[src/rtl/dmem_responder.sv]
// Data-memory responder for the core's load/store port: valid/ready request
// in, single-cycle response out after a fixed number of wait states.
module dmem_responder #(
  parameter int unsigned DEPTH       = 64,
  parameter int unsigned WAIT_CYCLES = 2,
  parameter logic [31:0] INIT_VAL    = 32'h0000_0000
) (
  input  logic        Clk,
  input  logic        Rst,
  input  logic        ReqValid,
  output logic        ReqReady,
  input  logic        ReqWrite,
  input  logic [31:0] ReqAddr,
  input  logic [31:0] ReqWData,
  output logic        RspValid,
  output logic [31:0] RspRData,
  output logic        RspErr,
  output logic        Busy
);

  localparam int unsigned AW         = (DEPTH > 1) ? $clog2(DEPTH) : 1;
  localparam int unsigned CW         = (WAIT_CYCLES > 1) ? $clog2(WAIT_CYCLES) : 1;
  localparam logic [CW-1:0] CNT_LAST = CW'((WAIT_CYCLES > 0) ? WAIT_CYCLES - 1 : 0);
  localparam logic [31:0] ADDR_LIMIT = 32'(4 * DEPTH);

  typedef enum logic [1:0] {
    S_IDLE,
    S_WAIT,
    S_RESP
  } state_t;

  state_t        r_state;
  state_t        w_next;
  logic [CW-1:0] r_cnt;

  logic          r_write;
  logic [31:0]   r_addr;
  logic [31:0]   r_wdata;

  logic [31:0]   r_mem [DEPTH];
  logic [31:0]   r_rdata;
  logic          r_err;

  logic          w_hs;
  logic          w_enter_resp;
  logic          w_acc_write;
  logic          w_acc_err;
  logic [31:0]   w_acc_addr;
  logic [31:0]   w_acc_wdata;
  logic [AW-1:0] w_idx;

  assign w_hs = (r_state == S_IDLE) && ReqValid;

  // State register
  always_ff @(posedge Clk) begin
    if (Rst) begin
      r_state <= S_IDLE;
    end else begin
      r_state <= w_next;
    end
  end

  // Next-state logic
  always_comb begin
    w_next = r_state;
    case (r_state)
      S_IDLE: begin
        if (ReqValid) begin
          w_next = (WAIT_CYCLES > 0) ? S_WAIT : S_RESP;
        end
      end
      S_WAIT: begin
        if (r_cnt == CNT_LAST) begin
          w_next = S_RESP;
        end
      end
      S_RESP:  w_next = S_IDLE;
      default: w_next = S_IDLE;
    endcase
  end

  // Wait-state counter: one count per WAIT cycle, cleared elsewhere
  always_ff @(posedge Clk) begin
    if (Rst) begin
      r_cnt <= '0;
    end else if (r_state == S_WAIT) begin
      r_cnt <= (r_cnt == CNT_LAST) ? '0 : r_cnt + CW'(1);
    end else begin
      r_cnt <= '0;
    end
  end

  // Request capture on handshake
  always_ff @(posedge Clk) begin
    if (Rst) begin
      r_write <= 1'b0;
      r_addr  <= '0;
      r_wdata <= '0;
    end else if (w_hs) begin
      r_write <= ReqWrite;
      r_addr  <= ReqAddr;
      r_wdata <= ReqWData;
    end
  end

  // With zero wait states RESP is entered on the handshake edge itself, so the
  // access must use the live request rather than the not-yet-latched copy.
  always_comb begin
    if (r_state == S_IDLE) begin
      w_acc_write = ReqWrite;
      w_acc_addr  = ReqAddr;
      w_acc_wdata = ReqWData;
    end else begin
      w_acc_write = r_write;
      w_acc_addr  = r_addr;
      w_acc_wdata = r_wdata;
    end
  end

  assign w_acc_err    = (w_acc_addr[1:0] != 2'b00) || (w_acc_addr >= ADDR_LIMIT);
  assign w_idx        = w_acc_addr[AW+1:2];
  assign w_enter_resp = (w_next == S_RESP) && (r_state != S_RESP);

  // Backing store: full clear on reset, commit only on a clean store
  always_ff @(posedge Clk) begin
    if (Rst) begin
      for (int unsigned i = 0; i < DEPTH; i++) begin
        r_mem[AW'(i)] <= INIT_VAL;
      end
    end else if (w_enter_resp && w_acc_write && !w_acc_err) begin
      r_mem[w_idx] <= w_acc_wdata;
    end
  end

  // Response payload captured on the edge entering RESP
  always_ff @(posedge Clk) begin
    if (Rst) begin
      r_rdata <= '0;
      r_err   <= 1'b0;
    end else if (w_enter_resp) begin
      r_err   <= w_acc_err;
      r_rdata <= (w_acc_write || w_acc_err) ? '0 : r_mem[w_idx];
    end
  end

  // Outputs are decoded from state only and forced quiet while in reset
  always_comb begin
    ReqReady = !Rst && (r_state == S_IDLE);
    RspValid = !Rst && (r_state == S_RESP);
    Busy     = !Rst && (r_state != S_IDLE);
    RspRData = RspValid ? r_rdata : '0;
    RspErr   = RspValid && r_err;
  end

endmodule

[config.mk]
export PLATFORM = ihp-sg13g2
export DESIGN_NAME = dmem_responder
export DESIGN_NICKNAME = d
export VERILOG_FILES = /design/src/rtl/dmem_responder.sv
export SDC_FILE = /design/constraint.sdc
export NUM_CORES = 2
export LEC_CHECK = 0
export BUFFER_PORTS_ARGS = -buffer_cell sg13g2_buf_4
export CAP_MARGIN = 20
export CORE_MARGIN = 20
export CORE_UTILIZATION = 29
export CTS_CLUSTER_SIZE = 6
export DETAILED_ROUTE_END_ITERATION = 8
export SLEW_MARGIN = 30
export SYNTH_ARGS = -nofsm -noshare
export SYNTH_HDL_FRONTEND = slang
export SYNTH_SLANG_ARGS = --single-unit
[constraint.sdc]
create_clock -name Clk -period 4.9 [get_ports Clk]
set_input_delay 0.98 -clock Clk [delete_from_list [all_inputs] [get_ports Clk]]
set_output_delay 0.98 -clock Clk [all_outputs]
set_load 0.02 [all_outputs]
==> run summary <==
The run finished, with violations left. The checks that failed: fanout limit. The post-detailed-route via-to-cell ratio is approximately 6.7. The critical path in this run is classified as in2out.

The netlist uses 35 different library cells. The number of buffer and inverter stages on the critical path is 4. The final-report max-slew violation count is 0. The leakage power total came out at 28070 nW. In the finished design, the share of the clock period the worst path needs comes to 0.7524.

Synthesis inferred ~2100 register bits. The final weighted congestion in routability-driven placement is around 0.49. The mean instance size in the synthesized netlist is 18.74 µm². Leaving out fill and tap cells, the most frequent cell in the layout is sg13g2_nand3_1. After routing, the total negative slack on setup checks comes to 0 ns.

The routed design has just over 500000 µm of wire. The longest clock path from root to sink contains 4 buffers. Across every metal layer, demand over resource in global routing totals 0.08572. The maximum vdd drop came out at 9.911 mV.

The floorplan step set the die width to ~850 µm. The clock transition at the register clock pins on the worst setup and hold paths after CTS is about 0.020 ns. Counting I/O delays and the setup requirement, the final critical path takes between 3 and 4 ns. The die covers between 0.7 and 0.8 mm².

The hold violation count in the final report came out at 0. After synthesis, the cell types taking the most area are sg13g2_dfrbpq_1 (55%), sg13g2_nand3_1 (10%), sg13g2_o21ai_1 (10%), sg13g2_mux2_1 (5.6%), sg13g2_a22oi_1 (4.6%). The number of filler cells placed in the layout came out at 41210. The CTS sink count is ~2100. The total cell area at the placement stage is just over 0.2 mm². The number of hold buffers added after cts came out at 0. The post-synthesis instance area is between 0.15 and 0.2 mm². For this block, the initial DRC count from the detailed router was 6474. The arrival time at the worst endpoint is roughly 2.7 ns. The prevailing post-synth register cell is sg13g2_dfrbpq_1. The clock network latency to the later pin of the worst-skew pair came out at 0.47 ns.

Grouping stages by cell kind, the critical path spends the most delay in simple AND/OR/NAND/NOR gates. The post-CTS resize count is 0. Max-cap violations in this run came to 0. STA puts the critical path data required time at roughly 4 ns. The area of the core came out at between 0.6 and 0.7 mm². In the layout the commonest cells are sg13g2_nand3_1 (2197), sg13g2_dfrbpq_1 (2149), sg13g2_tiehi (2149). The average wire per standard cell came out at around 38 µm. The via count of the first global-routing pass is 88410. The number of top-level design ports came out at approximately 100. The final-stage net count is about 13000. The Metal3 capacity usage during global routing is 0.1506. The register area came out at 0.1053 mm². The global-route wire length before repair came out at between 700000 and 800000 µm. The well tap count came out at 0. Summing all multi-input logic gate instances after layout gives ~0.068 mm². The maximum net fanout on the critical path is 8. For the final database, setup skew stands at between 0.02 and 0.025 ns. The total number of vias is around 90000. TritonCTS built the clock tree. Setup repair after global routing left no endpoint under its margin. The final routed DRC violation total came out at 0. The number of antenna violations at the first check in global routing came to 9.

The first-pass iteration count of the detailed router came out at 5. The peak per-stage delay on the critical path came out at about 0.9 ns. The initial utilization of the core area, before any placement, comes to 0.2924. The count of buffers from port buffering came out at roughly 100.

CTS placed an instance of sg13g2_buf_16 at the clock tree root. Of the post-synthesis cell area, the dominant cell type holds 0.5514. The transition at the pin with the smallest max-transition slack came out at approximately 1.2 ns.

The max-fanout violation count is 2. The y dimension of the die is 851.4 µm. The global-route track usage on Metal2 is 0.1923. The pin count of the biggest net entering global routing is 17. The worst setup path is launched from a primary input. The tightest slew margin relative to the limit is 0.5173. In this run the most used layer during global routing was Metal2. The buffer count from post-CTS setup fixing came out at 0.

The final design instance area without fill is roughly 0.22 mm². Detailed placement ended at an HPWL of 385500 µm. Traced cell by cell, the critical path runs through buf_4, nor3_1, buf_2, buf_2, and2_1, buf_4. The power density over cell area came out at 206.2 mW/mm².

The H-tree depth came out at 6. The count of synthesis-stage warnings from yosys is 1. The share of the Yosys chip area taken by registers is 0.5514. The worst setup path is captured at an output pin.

In the final layout, the share of cells above drive strength 1 is 0.05713. The type of the tightest min-delay check is reg2reg. The instance count of the mapped netlist came out at 10190.

The leftover overflow at the end of global routing came out at 0. The Metal4 routing resource usage after global routing is 0.002738. The floorplan has around 210 rows. The maximum clock frequency is 271.2 MHz. The slowest stage of the critical path belongs to the cell sg13g2_nor3_1. Summed over all instances, the cell type with the most area after synthesis is sg13g2_dfrbpq_1. The remaining number of nets flagged by the antenna check after routing came out at 0. The layout overhead on the synthesized area came out at 17.79%. The setup-violating endpoint count in the final report came out at 0. The number of clock buffers inserted by TritonCTS is 440.
metrics by stage:
| step | power (W) | hold slack (ns) | setup slack (ns) | std cells | util |
|---|---|---|---|---|---|
| floorplan | 0.02565 | 0.2415 | 2.279 | 12340 | - |
| global placement | 0.02646 | 0.2510 | 1.072 | 12940 | 0.3120 |
| detailed placement | 0.02646 | 0.2569 | 0.9811 | 12940 | 0.3120 |
| CTS | 0.04623 | 0.2632 | 1.129 | 13410 | 0.3443 |
| global route | 0.04717 | 0.2800 | 1.060 | 13410 | 0.3443 |
| finish | 0.04639 | 0.2675 | 1.213 | 13420 | 0.3444 |
sequential cells by signal, summed over array words and instances (netlist names):
signal and flops:
r_err 1, r_wdata 32, r_mem 2048, r_addr 32, r_state 2, r_cnt 1
r_write 1, r_rdata 32
synthesized netlist by cell type, types with 10 or more instances:
library cell     instances
sg13g2_nor3_1           10
sg13g2_nand4_1          63
sg13g2_mux2_1          590
sg13g2_and4_1           26
sg13g2_or2_1            45
sg13g2_buf_4           281
sg13g2_nor2b_1          14
sg13g2_nand3_1        2197
sg13g2_buf_16           15
sg13g2_nor4_1           16
sg13g2_a22oi_1         815
sg13g2_buf_1           489
sg13g2_a221oi_1         36
sg13g2_a21oi_1         155
sg13g2_o21ai_1        2108
sg13g2_nand2_2          65
sg13g2_nand2b_1         78
sg13g2_and2_1          103
sg13g2_dfrbpq_1       2149
sg13g2_buf_2           200
sg13g2_nor2_1           58
sg13g2_inv_1            14
sg13g2_nand2_1         295
sg13g2_and3_1           13
sg13g2_buf_8           321
cell type report:
class | count | area share
tie | 2149 | 0.06934
clock inverter | 2 | 0.00007260
antenna | 9 | 0.0002178
multi-input combinational | 6716 | 0.3018
sequential | 2149 | 0.4681
inverter | 15 | 0.0003711
timing repair buffer | 1911 | 0.06633
clock buffer | 465 | 0.09378
worst paths after layout:
| path | startpoint | endpoint | slack, ns | cells past startpoint |
|---|---|---|---|---|
| hold reg to reg | r_cnt | r_cnt | 0.27 | 1 |
| setup reg to reg | r_state[1] | r_rdata[10] | 1.42 | 14 |
| hold / removal | r_cnt | r_cnt | 0.27 | 1 |
| setup / recovery | Rst | RspRData[7] | 1.21 | 6 |
logic make-up (layout without fill, tap and decap cells):
kind of cell           count (synthesis)  after routing  share of synthesized area
AO/OA/AOI/OAI                       3126           3126                     0.1574
AND/OR/NAND/NOR                     3000           3000                     0.1419
flip-flops                          2149           2149                     0.5514
buffers and inverters               1321           2393                    0.09312
multiplexers                         590            590                    0.05607
other                                  1           2158                 0.00003801
where the power goes:
part	switching [W]	internal [W]
sequential	0.0000148	0.0238
combinational	0.00195	0.000568
clock	0.00623	0.0138
layer usage:
layer | part of all wire | vias up | wire, µm
Metal4 | 0.055 | 151 | 28000
Metal2 | 0.46 | 42680 | 233800
Metal3 | 0.48 | 3504 | 240500
Metal1 | - | 43160 | -
Metal5 | 0.0045 | - | 2256
No activity file was read; power rests on OpenSTA's default activity.
